File: src/rtl/hazard_pkg.sv
// ============================================================================
//  Module      : hazard_pkg
//  Description : Shared types, forward-select encodings and compare helper
//                for the pipeline hazard controller.
//  Revision    : 1.0 - initial release
// ============================================================================
`default_nettype none

package hazard_pkg;

    localparam logic [1:0] FWD_RF  = 2'b00;
    localparam logic [1:0] FWD_WB  = 2'b01;
    localparam logic [1:0] FWD_MEM = 2'b10;

    typedef enum logic [0:0] {
        MD_IDLE = 1'b0,
        MD_BUSY = 1'b1
    } md_state_t;

    // Register $0 is hard-wired, so a write to it is never a real producer.
    function automatic logic reg_hit(input logic [4:0] src, input logic [4:0] dst);
        return (src != 5'd0) && (src == dst);
    endfunction

endpackage

`default_nettype wire

File: src/rtl/md_sequencer.sv
// ============================================================================
//  Module      : md_sequencer
//  Description : Busy sequencer for the multi-cycle multiply/divide unit.
//  Revision    : 1.0 - initial release
// ============================================================================
`default_nettype none

module md_sequencer
    import hazard_pkg::*;
#(
    parameter int unsigned MULT_CYCLES = 4,
    parameter int unsigned DIV_CYCLES  = 32
) (
    input  logic clk,
    input  logic rst_n,
    input  logic md_start,
    input  logic md_is_div,
    output logic md_busy,
    output logic md_done,
    output logic md_err,
    output logic busy_pending
);

    localparam int unsigned c_max_cycles = (MULT_CYCLES > DIV_CYCLES) ? MULT_CYCLES : DIV_CYCLES;
    localparam int unsigned c_cnt_w      = (c_max_cycles > 1) ? $clog2(c_max_cycles) : 1;
    localparam logic [c_cnt_w-1:0] c_mult_load = c_cnt_w'(MULT_CYCLES - 1);
    localparam logic [c_cnt_w-1:0] c_div_load  = c_cnt_w'(DIV_CYCLES - 1);

    md_state_t          r_state;
    md_state_t          w_state_nxt;
    logic [c_cnt_w-1:0] r_count;
    logic [c_cnt_w-1:0] w_count_nxt;
    logic               r_err;
    logic               w_err_nxt;

    always_ff @(posedge clk or negedge rst_n) begin
        if (!rst_n) begin
            r_state <= MD_IDLE;
            r_count <= '0;
            r_err   <= 1'b0;
        end else begin
            r_state <= w_state_nxt;
            r_count <= w_count_nxt;
            r_err   <= w_err_nxt;
        end
    end

    // A start while busy (including the done cycle) is dropped and flagged.
    always_comb begin
        w_state_nxt = r_state;
        w_count_nxt = r_count;
        w_err_nxt   = r_err;
        case (r_state)
            MD_IDLE: begin
                if (md_start) begin
                    w_state_nxt = MD_BUSY;
                    w_count_nxt = md_is_div ? c_div_load : c_mult_load;
                end
            end
            MD_BUSY: begin
                if (md_start) begin
                    w_err_nxt = 1'b1;
                end
                if (r_count == '0) begin
                    w_state_nxt = MD_IDLE;
                end else begin
                    w_count_nxt = r_count - 1'b1;
                end
            end
            default: begin
                w_state_nxt = MD_IDLE;
            end
        endcase
    end

    always_comb begin
        md_busy      = (r_state == MD_BUSY);
        md_done      = (r_state == MD_BUSY) && (r_count == '0);
        busy_pending = (r_state == MD_BUSY) && (r_count != '0);
        md_err       = r_err;
    end

endmodule

`default_nettype wire

File: src/rtl/hazard_unit.sv
// ============================================================================
//  Module      : hazard_unit
//  Description : Stall, flush and forwarding control for the 5-stage core,
//                including the multiply/divide interlock.
//  Revision    : 1.0 - initial release
// ============================================================================
`default_nettype none

module hazard_unit
    import hazard_pkg::*;
#(
    parameter int unsigned MULT_CYCLES = 4,
    parameter int unsigned DIV_CYCLES  = 32
) (
    input  logic       clk,
    input  logic       rst_n,
    input  logic [4:0] RsD,
    input  logic [4:0] RtD,
    input  logic [4:0] RsE,
    input  logic [4:0] RtE,
    input  logic [4:0] WriteRegE,
    input  logic [4:0] WriteRegM,
    input  logic [4:0] WriteRegW,
    input  logic       RegWriteE,
    input  logic       RegWriteM,
    input  logic       RegWriteW,
    input  logic       MemtoRegE,
    input  logic       MemtoRegM,
    input  logic       BranchD,
    input  logic       MdUseD,
    input  logic       MdStartE,
    input  logic       MdIsDivE,
    output logic       StallF,
    output logic       StallD,
    output logic       FlushE,
    output logic       ForwardAD,
    output logic       ForwardBD,
    output logic [1:0] ForwardAE,
    output logic [1:0] ForwardBE,
    output logic       MdBusy,
    output logic       MdDone,
    output logic       MdErr
);

    logic w_lwstall;
    logic w_branchstall;
    logic w_mdstall;
    logic w_busy_pending;
    logic w_stall;

    md_sequencer #(
        .MULT_CYCLES (MULT_CYCLES),
        .DIV_CYCLES  (DIV_CYCLES)
    ) u_md_sequencer (
        .clk          (clk),
        .rst_n        (rst_n),
        .md_start     (MdStartE),
        .md_is_div    (MdIsDivE),
        .md_busy      (MdBusy),
        .md_done      (MdDone),
        .md_err       (MdErr),
        .busy_pending (w_busy_pending)
    );

    always_comb begin
        ForwardAE = FWD_RF;
        if (RegWriteM && reg_hit(RsE, WriteRegM)) begin
            ForwardAE = FWD_MEM;
        end else if (RegWriteW && reg_hit(RsE, WriteRegW)) begin
            ForwardAE = FWD_WB;
        end

        ForwardBE = FWD_RF;
        if (RegWriteM && reg_hit(RtE, WriteRegM)) begin
            ForwardBE = FWD_MEM;
        end else if (RegWriteW && reg_hit(RtE, WriteRegW)) begin
            ForwardBE = FWD_WB;
        end
    end

    assign ForwardAD = RegWriteM && reg_hit(RsD, WriteRegM);
    assign ForwardBD = RegWriteM && reg_hit(RtD, WriteRegM);

    assign w_lwstall = MemtoRegE && (reg_hit(RsD, WriteRegE) || reg_hit(RtD, WriteRegE));

    // Branches compare in D, so an ALU result still in E or a load in M cannot be forwarded yet.
    assign w_branchstall = BranchD &&
        ((RegWriteE && (reg_hit(RsD, WriteRegE) || reg_hit(RtD, WriteRegE))) ||
         (MemtoRegM && (reg_hit(RsD, WriteRegM) || reg_hit(RtD, WriteRegM))));

    assign w_mdstall = MdUseD && (MdStartE || w_busy_pending);

    assign w_stall = w_lwstall | w_branchstall | w_mdstall;
    assign StallF  = w_stall;
    assign StallD  = w_stall;
    assign FlushE  = w_stall;

endmodule

`default_nettype wire
File: config.mk
export PLATFORM = asap7
export DESIGN_NAME = hazard_unit
export DESIGN_NICKNAME = d
export VERILOG_FILES = /design/src/rtl/hazard_pkg.sv /design/src/rtl/md_sequencer.sv /design/src/rtl/hazard_unit.sv
export SDC_FILE = /design/constraint.sdc
export NUM_CORES = 1
export LEC_CHECK = 0
export ABC_AREA = 1
export BUFFER_PORTS_ARGS = -buffer_cell BUFx2_ASAP7_75t_R
export CAP_MARGIN = 20
export CORE_MARGIN = 1
export CORE_UTILIZATION = 25
export CORNER = BC
export DETAILED_ROUTE_END_ITERATION = 12
export PLACE_DENSITY = 0.55
export SLEW_MARGIN = 20
export SYNTH_ARGS = -nofsm -noshare
export SYNTH_HDL_FRONTEND = slang
export SYNTH_HIERARCHICAL = 1
export SYNTH_MINIMUM_KEEP_SIZE = 0
export SYNTH_SLANG_ARGS = --single-unit
export TNS_END_PERCENT = 50
File: constraint.sdc
# times in ps, capacitances in fF
create_clock -name clk -period 205 [get_ports clk]
set_input_delay 41 -clock clk [delete_from_list [all_inputs] [get_ports clk]]
set_output_delay 41 -clock clk [all_outputs]
set_load 2 [all_outputs]
* Word-level counts from Yosys, hierarchy flattened
Cells that the tools add are included.
** Storage, ports and cells
- Register bits :: 7
- Input bits :: 46
** Cells by class
- Eq/ne operators :: 10
- Add/sub/neg operators :: 1
- Bitwise operators :: 3
- Mux-type cells :: 11
- Reduce and logical (&&, ||, !) cells :: 33
** Operator list (number)
- 5-bit equality test :: 8
- 5-bit nonzero test :: 5
- 1-bit logical AND :: 21
- 5-bit 2-to-1 mux :: 3
- 5-bit one-hot mux with 2 select lines :: 1
- 5-bit logical NOT :: 1
- 5-bit by 1-bit subtractor with 5-bit output (second input constant) :: 1
- 1-bit logical OR :: 4
- 1-bit 2-to-1 mux :: 4
- 2-bit 2-to-1 mux :: 2
- 2-bit inequality test (second input constant) :: 2
- 2-bit AND reduction :: 2
- 1-bit bitwise OR :: 2
- 1-bit one-hot mux with 2 select lines :: 1
- 1-bit NOT :: 1

* Depth between registers and ports, before layout
Gate-level depths: netlist of the first run.
- Depth after elaboration :: 8
- Depth in mapped cells :: 7
- Gate-level depth less buffers :: 6

* By module
The synthesis of the first run kept the hierarchy.
** By module, submodules not included
- hazard_unit :: area each 12.451 um^2, instances 1, cells an instance 102
- md_sequencer :: area each 6.780 um^2, instances 1, cells an instance 48

* Worst setup path before layout of the first run
OpenSTA, ideal clock, no wires.
- Path kind :: reg2out
- Start :: reg u_md_sequencer.r_count[0]
- End :: out StallD
- Buffers on the path :: 1
- Stages on the path, launching flop included :: 7
- Data arrival time :: 163.8 ps
- Setup slack :: 0.2 ps
- Cell sequence :: DFFASRHQNx1 -> NAND2x2 -> NOR2x2 -> AOI21x1 -> OAI21x1 -> NAND3x1 -> BUFx2
** On the way
- Cells in the longest elaborated chain, start to end :: 5
** Ends and longest elaborated chain
- from (decl) :: line md_sequencer.sv:31 : logic [c_cnt_w-1:0] r_count;
- from (signal assigned) :: line md_sequencer.sv:43 : r_count <= w_count_nxt;
- 5-bit nonzero test :: line md_sequencer.sv:79 : busy_pending = (r_state == MD_BUSY) && (r_count != '0);
- 1-bit logical AND :: line md_sequencer.sv:79
- net w_busy_pending :: line hazard_unit.sv:48 : logic w_busy_pending;
- 1-bit logical OR :: line hazard_unit.sv:91 : assign w_mdstall = MdUseD && (MdStartE || w_busy_pending);
- 1-bit logical AND :: line hazard_unit.sv:91
- 1-bit bitwise OR :: line hazard_unit.sv:93 : assign w_stall = w_lwstall | w_branchstall | w_mdstall;
- to (decl) :: line hazard_unit.sv:34 : output logic StallD,
The timed path passes the listed nets, and every way through them passes these cells.

* Worst setup path after layout of the first run
- Start :: reg u_md_sequencer.r_count[3]
- End :: out StallD
Same word-level chain as after synthesis.

==> flow_summary.ini, run 1 <==
[routing]
vias_per_cell = 5.003
top_signal_layer_used = M5
ant_nets = 0
detailroute.via_count = 1431
routedWlPerCell_um = 1.395
dr_wl_m4_um = 42
detail_route.wirelength.m2_um = 167
route.final.wire_length_um = 399
drt-pass1-iter-count = 3
first_iter_violations = 8
drt_drc_violations_left = 0
wl_m3_um = 159

[logic_synthesis]
yosys.cell_count.top_type = XOR2x2
synth_common_cells = XOR2x2, NOR2x1, OAI21x1
synth_top_area_share_pct = 17.51
synth.avg_cell_area_um2 = 0.1282
ys_warn_count = 33
synthCells = 150
synthTopCellsByArea = XOR2x2, DFFASRHQNx1, XNOR2x2, NOR2x1, OAI21x1
synth-main-ff-cell = DFFASRHQNx1
yosysTopAreaCell = XOR2x2
postSynth.asyncResetShare_pct = 100.0
post_synth_instance_area_um2 = 19.23
ys_seq_elements = 7
post_synth_num_cell_types = 29
sequential_to_total_area_share_from_yosys_stat_pct = 13.80

[sta]
rsz0062_at_grt = true
final.setup_skew_ps = 1.680
min_period_over_period_pct = 98.60
setup-tns-final_ps = 0
max_slew_headroom_pct = 89.80
final_slew_viol_count = 0
setup_violations = 0
hold_viol_final = 0
final_critical_path_setup_slack_ps = 2.862
final.min_clock_period_ps = 202.1
achievable-frequency_mhz = 4947
timing_worst_slew_pin_value_ps = 32.65

[global_route]
grt_overflow_total = 0
grt_first_pass_wirelength_um = 633
vias_in_the_first_global_route = 1496
grt_start_max_net_pins = 9
gr-usage-all-layers_pct = 4.390

[power]
comb_power_share_pct = 72.3
cellLeakagePower_nw = 16.57
netSwitchingFraction_pct = 44.19
power.sequential.fraction_pct = 19.3
p_per_area_nw_per_um2 = 20920
max-vdd-ir-drop_mv = 3.618
internal-power_mw = 0.3064
pwr-share-clk_pct = 8.3
power.net_switching_mw = 0.2426

[critical_path]
r2r.worst_path.cells = 6
r2r-start = u_md_sequencer/r_count[0]
critPathTopFamily = flip-flops
rrSetupSlack_ps = 55
timing.critical_path.cells = NAND2x2, NOR2x2, AOI21x1, OAI21x1, NAND3x1, BUFx2
arrival_ps = 161
critical_path_peak_fanout = 3
required_ps = 164
worst-path-buf-inv = 1
slowest_stage = DFFASRHQNx1
worstSetupEndpointType = primary output
worst_reg2reg_path_endpoint = u_md_sequencer/r_count[2]
crit_path_start_kind = flip-flop
criticalPathCategory = flip-flop to primary output
worst_path_largest_cell_delay_ps = 50

[status]
status = completed

[die]
std_cell_rows = 32
pin_count = 58
dieWidth_um = 10.77
starting_density_pct = 25.60
floorplan.die_area_um2 = 116.0
die_h_um = 10.77
core_region_area_um2 = 75.12

[layout]
syn2layout_area_growth_pct = 36.47
post_route_cells_drive_above_1_share_pct = 55.41
nets = 269
antenna_cells_inserted = 0
layout.cell_area.non_filler_um2 = 26.24
layout.core_utilization_pct = 34.94

[clocking]
maximum_count_of_clock_buffers_along_a_single_path = 2
root_buffer = BUFx2
clkLatencyLatePin_ps = 28
clock_sink_count = 7
clk_transition_reported_paths_ps = 12
numCtsBuffers = 3
cts_tree = done
h-tree-depth = 1

[placed_design]
gpl.final_weighted_congestion = 0.5388
placed_area_um2 = 25.46
buffer_ports.inserted = 57
dp_slack_ps = 7.069
dpl.hpwl_um = 361

[run]
max-cap-violations = 0

[min_path]
holdCritPathClass = input pin to async pin
placed cells by master (no fill, tap or decap), types with 2 or more instances in the layout:
cell,synthesis,layout
OA21x2,2,2
NOR2x2,5,5
AO21x1,3,3
BUFx3,0,8
AND2x2,5,5
INVx1,12,12
NOR2x1,19,19
OR2x2,2,2
NAND3x1,7,7
XOR2x1,4,4
BUFx2,2,61
NAND2x2,1,2
XOR2x2,21,21
AND3x1,4,4
DFFASRHQNx1,7,7
INVx2,2,2
OR4x1,3,3
OAI21x1,14,14
TIEHIx1,1,7
XNOR2x2,13,13
NAND2x1,13,12
AOI21x1,2,2
per-layer routing:
| metal | global-route usage, % | vias up |
|---|---|---|
| M4 | 2.152 | 31 |
| M3 | 7.290 | 80 |
| M1 | - | 607 |
| M2 | 10.08 | 713 |
| M5 | 2.274 | 0 |
| M7 | 0 | - |
| M6 | 0 | 0 |
worst max-delay path by stage:
stage                                          from     end  slack [ps]  depth (start not counted)
final                     u_md_sequencer/r_count[3]  StallD           3                          6
after global routing      u_md_sequencer/r_count[3]  FlushE          -5                          6
after CTS                 u_md_sequencer/r_count[3]  StallD        -0.9                          6
after detailed placement               WriteRegM[2]  StallD           7                          8
after global placement                 WriteRegM[2]  FlushE           8                          8
after floorplan           u_md_sequencer/r_count[0]  StallD         0.2                          6
power by group through the flow:
stage          clock, mW  combinational [mW]  sequential (mW)
3_3_place_gp           0               0.357            0.112
6_report          0.0458               0.397            0.106
3_5_place_dp           0               0.358            0.112
5_1_grt           0.0482               0.416            0.108
2_1_floorplan          0               0.293            0.108
4_1_cts           0.0463               0.386            0.106
timing repair:
item                                    CTS  global route
endpoints found under the setup margin    3             3
gates resized for setup                   1             0
hold buffers                              0             0
setup buffers                             3             2
pin swaps                                 2             1
flip-flops by register name (all words and copies together) (netlist names):
register                count
u_md_sequencer/md_err       1
u_md_sequencer/r_count      5
u_md_sequencer/md_busy      1
cell type report:
cell class              count  area (µm²)
inverters                  14      0.6415
fillers                   395       48.87
multi-input cells         125       15.63
flip-flops and latches      7       2.654
tie cells                   7      0.3062
repair buffers             65       4.855
well taps                  64       1.866
clock buffers               4      0.2916
stage by stage:
stage / cells / power, mW / hold slack, ps
after global routing: 286 / 0.5722 / 9.011
final: 286 / 0.5490 / 8.756
after floorplan: 156 / 0.4009 / 24.10
after global placement: 277 / 0.4690 / 45.84
after CTS: 284 / 0.5380 / 8.816
after detailed placement: 277 / 0.4707 / 46.14
cell families (layout without fill, tap and decap cells):
logic type                Yosys count  after routing  synth area share (%)
and+or+nand+nor                    65             65                 36.09
xor gates and xnor gates           38             38                 31.99
AOI/OAI and AO/OA                  22             22                 12.89
other                               1              7                0.2274
buffers and inverters              17             83                 5.004
DFF                                 7              7                 13.80
Power figures use the tool's default switching activity.
==> run 2: changes to the inputs <==
Clock period 205 ps to 225 ps, I/O delays scaled along.
==> run 2 against run 1 <==
Design area decreased by 1.3%; global-route usage fell by 0.077 points; non-clock buffer count fell by 4; setup slack improved by 4.0 ps; via count barely moved; clock power shrank 9.6%; cell count shrank 1.4%; hold slack improved by 4.3 ps; sequential share of layout area up 0.14 points; routed wire length is 0.25% lower; sequential power up 4%; highest routed layer unchanged.
==> flow_summary.ini, run 2 (synthesis gave the netlist of run 1 again) <==
[status]
status = completed

[layout]
nets = 265
final-seq-area_um2 = 2.654
syn2layout_area_growth_pct = 34.65
most_common_cell_after_layout_fill_and_taps_aside = BUFx2
layout_common_cells = BUFx2, XOR2x2, NOR2x1
n_fill_cell = 404
largest-register = u_md_sequencer/r_count
layout.cell_area.non_filler_um2 = 25.89
antenna_cells_inserted = 0
multi_input_area_um2 = 15.63
post_route_cells_drive_above_1_share_pct = 54.59
largest_register_ff_count = 5

[power]
max-vdd-ir-drop_mv = 4.197
comb_power_share_pct = 68.4
pwr-share-clk_pct = 8.7
power.net_switching_mw = 0.2145
internal-power_mw = 0.2628
p_per_area_nw_per_um2 = 18430
power.sequential.fraction_pct = 22.9
fin_total_pwr_mw = 0.4773
netSwitchingFraction_pct = 44.94
cellLeakagePower_nw = 16.27

[global_route]
grt_start_max_net_pins = 9
grt_first_pass_wirelength_um = 631
vias_in_the_first_global_route = 1508
grt_overflow_total = 0
gr-usage-all-layers_pct = 4.313

[sta]
achievable-frequency_mhz = 4583
final_slew_viol_count = 0
final.min_clock_period_ps = 218.2
setup_violations = 0
final.hold.worst_slack_ps = 13.05
setup-tns-final_ps = 0
rsz0062_at_grt = false
hold_viol_final = 0
min_period_over_period_pct = 96.97
timing_worst_slew_pin_value_ps = 62.84
max_slew_headroom_pct = 80.36
final.setup_skew_ps = 1.340
final_critical_path_setup_slack_ps = 6.825

[clocking]
clkLatencyLatePin_ps = 27
cts.hold.buffers_added = 0
maximum_count_of_clock_buffers_along_a_single_path = 2
cts_tree = done
numCtsBuffers = 3
root_buffer = BUFx2
clk_transition_reported_paths_ps = 11
h-tree-depth = 1
clock_sink_count = 7

[routing]
vias_per_cell = 5.071
top_signal_layer_used = M5
drt-pass1-iter-count = 2
routedWlPerCell_um = 1.411
dr_wl_m4_um = 48
route.final.wire_length_um = 398
detail_route.wirelength.m2_um = 161
wl_m3_um = 154
drt_drc_violations_left = 0
ant_nets = 0
first_iter_violations = 11
detailroute.via_count = 1430

[die]
dieWidth_um = 10.77
pin_count = 58
core_region_area_um2 = 75.12
starting_density_pct = 25.60
std_cell_rows = 32
die_h_um = 10.77
floorplan.die_area_um2 = 116.0

[critical_path]
crit_end = StallF
r2r.worst_path.cells = 6
worst_reg2reg_path_endpoint = u_md_sequencer/r_count[2]
critical_path_peak_fanout = 3
r2r-start = u_md_sequencer/r_count[0]
crit_path_start_kind = flip-flop
rrSetupSlack_ps = 67
required_ps = 180
worstSetupEndpointType = primary output
startpoint = u_md_sequencer/r_count[3]
arrival_ps = 173
criticalPathCategory = flip-flop to primary output

[placed_design]
dp_slack_ps = 19.43
gpl.final_weighted_congestion = 0.5284
placed_area_um2 = 25.37
dpl.hpwl_um = 365.6
buffer_ports.inserted = 57

[run]
max-cap-violations = 0

[min_path]
holdCritPathClass = input pin to async pin
run 2: cell types whose count changed in the layout (fill, tap and decap cells not counted):
| cell | change |
|---|---|
| BUFx3 | -4 |
run 2: worst max-delay path: stages (launching register included):
cell and delay [ps]:
DFFASRHQNx1 53, NAND2x2 22, NOR2x2 10, AOI21x1 12, OAI21x1 11, NAND3x1 17, BUFx2 19
run 2: area by class of cell:
cell class	instances	share of cell area (%)
tie	7	1.182
multi-input combinational	125	60.36
sequential	7	10.25
clock buffer	4	1.126
timing repair buffer	61	17.40
tap	64	7.207
inverter	14	2.477
run 2: worst min-delay path by stage:
stage,from,end,slack (ps),cells after the start
after detailed placement,u_md_sequencer/r_count[1],u_md_sequencer/r_count[1],46,1
after floorplan,rst_n,u_md_sequencer/md_busy,28,0
after CTS,rst_n,u_md_sequencer/r_count[2],13,1
after global placement,u_md_sequencer/md_err,u_md_sequencer/md_err,46,2
after global routing,rst_n,u_md_sequencer/md_busy,13,1
final,rst_n,u_md_sequencer/md_busy,13,1
run 2: metrics by stage:
step           std cells  util, %
2_1_floorplan        156        -
3_3_place_gp         276    33.77
3_5_place_dp         276    33.77
4_1_cts              280    34.16
5_1_grt              282    34.47
6_report             282    34.47
run 2: power by group through the flow:
stage / registers (mW) / logic (mW) / clock network [mW]
6_report: 0.110 / 0.326 / 0.0414
2_1_floorplan: 0.0983 / 0.267 / 0
5_1_grt: 0.111 / 0.342 / 0.0444
3_5_place_dp: 0.109 / 0.316 / 0
4_1_cts: 0.108 / 0.316 / 0.0422
3_3_place_gp: 0.109 / 0.315 / 0
run 2: repair_timing:
item | in CTS | in global routing
setup buffers | 0 | 2
resized for setup | 0 | 1
setup endpoints to repair | 0 | 3
run 2: routing by layer:
metal / track usage (%) / up-vias
M7: 0 / -
M6: 0 / 0
M5: 1.938 / 0
M4: 2.511 / 31
M3: 7.428 / 73
M2: 9.479 / 725
M1: - / 601
==> run 3: changes to the inputs <==
Settings changed: SLEW_MARGIN 20 to not set, SYNTH_HIERARCHICAL 1 to not set, SYNTH_MINIMUM_KEEP_SIZE 0 to not set.
==> run 3 against run 2 <==
Routed wire length is 7.3% lower; cell count is 2.5% lower; non-clock buffer count is 1 higher; design area is 5.8% lower; flip-flop and latch count stayed put; register-to-register slack better by 3 ps; via count is 3.4% lower; utilization is 0.12 points higher; sequential share of layout area is 0.63 points higher; critical path type unchanged; highest routed layer unchanged.
==> flow_summary.ini, run 3 <==
[sta]
setup_violations = 0
achievable-frequency_mhz = 4607
hold_viol_final = 0
final_slew_viol_count = 0
min_period_over_period_pct = 96.47
final.min_clock_period_ps = 217.0
setup-tns-final_ps = 0
max_slew_headroom_pct = 86.01
timing_worst_slew_pin_value_ps = 44.76
final.setup_skew_ps = 1.289
rsz0062_at_grt = false

[power]
p_per_area_nw_per_um2 = 16490
cellLeakagePower_nw = 14.96
max-vdd-ir-drop_mv = 2.925

[logic_synthesis]
synth.avg_cell_area_um2 = 0.1225
yosysTopAreaCell = XOR2x2
yosys.cell_count.top_type = NOR2x1
synthCells = 146
synth_top_area_share_pct = 18.83
post_synth_instance_area_um2 = 17.89
post_synth_num_cell_types = 27
synth-main-ff-cell = DFFASRHQNx1
ys_seq_elements = 7
ys_warn_count = 1
postSynth.asyncResetShare_pct = 100.0
sequential_to_total_area_share_from_yosys_stat_pct = 14.83
synth_common_cells = NOR2x1, XOR2x2, INVx1
synthTopCellsByArea = XOR2x2, DFFASRHQNx1, NOR2x1, XNOR2x2, NAND2x1

[clocking]
numCtsBuffers = 3
clkLatencyLatePin_ps = 27
root_buffer = BUFx2
cts_tree = done
h-tree-depth = 1
maximum_count_of_clock_buffers_along_a_single_path = 2
clock_sink_count = 7
clk_transition_reported_paths_ps = 11
cts_resized = 0

[global_route]
grt_start_max_net_pins = 8
vias_in_the_first_global_route = 1456
grt_first_pass_wirelength_um = 615
grt_overflow_total = 0
gr-usage-all-layers_pct = 4.349

[placed_design]
dpl.hpwl_um = 344.4
place.detailed.instances = 268
buffer_ports.inserted = 57
gpl.final_weighted_congestion = 0.5259

[layout]
multi_input_area_um2 = 13.91
layout_common_cells = BUFx2, NOR2x1, XOR2x2
nets = 260
n_fill_cell = 358
antenna_cells_inserted = 0
largest_register_ff_count = 5
fin_cells = 275
most_common_cell_after_layout_fill_and_taps_aside = BUFx2
largest-register = u_md_sequencer.r_count
final-seq-area_um2 = 2.654
post_route_cells_drive_above_1_share_pct = 53.05
syn2layout_area_growth_pct = 36.35

[critical_path]
slowest_stage = DFFASRHQNx1
worstSetupEndpointType = primary output
r2r.worst_path.cells = 4
timing.critical_path.cells = AND4x2, AOI21x1, OAI21x1, NAND3x1, BUFx2
criticalPathCategory = flip-flop to primary output
arrival_ps = 172
crit_path_start_kind = flip-flop
worst_path_largest_cell_delay_ps = 50
required_ps = 180
critical_path_peak_fanout = 4

[routing]
routedWlPerCell_um = 1.342
vias_per_cell = 5.025
detailroute.via_count = 1382
first_iter_violations = 9
dr_wl_m4_um = 32
drt_drc_violations_left = 0
wl_m3_um = 158
drt-pass1-iter-count = 3
detail_route.wirelength.m2_um = 141
ant_nets = 0
route.final.wire_length_um = 369

[die]
std_cell_rows = 31
core_region_area_um2 = 70.51
starting_density_pct = 25.37
dieWidth_um = 10.46
floorplan.die_area_um2 = 109.4
die_h_um = 10.46
pin_count = 58

[status]
status = completed

[min_path]
holdCritPathClass = input pin to async pin

[run]
max-cap-violations = 0
-- run 3: cell count changes after synthesis, moves of 4 or more --
| cell | before | now |
|---|---|---|
| OAI21x1 | 14 | 6 |
| INVx1 | 12 | 17 |
| NOR2x1 | 19 | 23 |
| NOR2x2 | 5 | 1 |
| OA21x2 | 2 | 6 |
| XOR2x1 | 4 | 0 |
-- run 3: critical path, delay by kind of cell (launching register included) --
family | cells | cell delay (ps)
DFF | 1 | 50
and+or+nand+nor | 2 | 45
AOI/OAI and AO/OA | 2 | 31
buffers and inverters | 1 | 18
-- run 3: through the flow --
| step | util, % | hold slack [ps] | worst slack, ps | power [mW] | instance area [µm²] |
|---|---|---|---|---|---|
| after CTS | 34.22 | 13.10 | 1.314 | 0.3926 | 24.13 |
| after global placement | 33.81 | 46.61 | 17.56 | 0.3515 | 23.84 |
| after global routing | 34.59 | 12.65 | 1.287 | 0.4188 | 24.39 |
| after floorplan | - | 28.10 | 23.63 | 0.3037 | 18.15 |
| final | 34.59 | 13.09 | 7.951 | 0.4023 | 24.39 |
| after detailed placement | 33.81 | 46.76 | 16.77 | 0.3517 | 23.84 |
-- run 3: repair_timing --
item | in CTS | in global routing
setup buffers | 0 | 3
hold buffers | 0 | 0
endpoints found under the setup margin | 0 | 3
-- run 3: worst paths after layout --
path / endpoint / slack, ps / startpoint
worst max-delay path: FlushE / 8 / u_md_sequencer.r_count[2]
worst min-delay path: u_md_sequencer.r_count[2] / 13 / rst_n
worst max register to register: u_md_sequencer.r_count[2] / 70 / u_md_sequencer.r_count[2]
worst min register to register: u_md_sequencer.md_err / 47 / u_md_sequencer.md_err
max in group asynchronous: u_md_sequencer.r_count[4] / 201 / rst_n
min in group clk: u_md_sequencer.r_count[4] / 34 / MdStartE
-- run 3: logic make-up after synthesis --
kind of cell           Yosys count  share of synthesized area (%)
flip-flops                       7                          14.83
XOR/XNOR                        33                          29.58
AND/OR/NAND/NOR                 56                          31.30
AO/OA/AOI/OAI                   26                          16.87
other                            1                         0.2445
buffers and inverters           23                          7.172
-- run 3: layout make-up --
type | count | area share (%)
Inverter | 18 | 3.407
Timing Repair Buffer | 62 | 18.83
Clock buffer | 4 | 1.195
Multi-Input combinational cell | 115 | 57.02
Tie cell | 7 | 1.255
Tap cell | 62 | 7.412
Sequential cell | 7 | 10.88
-- run 3: per-layer routing --
metal	track usage (%)	vias to the layer above	part of all wire [%]
M1	-	596	-
M4	2.241	38	8.7
M5	2.409	0	10
M3	8.038	74	43
M6	0	0	0
M7	0	-	0
M2	8.706	674	38
-- run 3: where the power goes --
group | leakage [nW] | switching (mW) | internal, mW
combinational | 13.9 | 0.126 | 0.140
sequential | 0.843 | 0.0195 | 0.0765
clock | 0.174 | 0.0174 | 0.0234
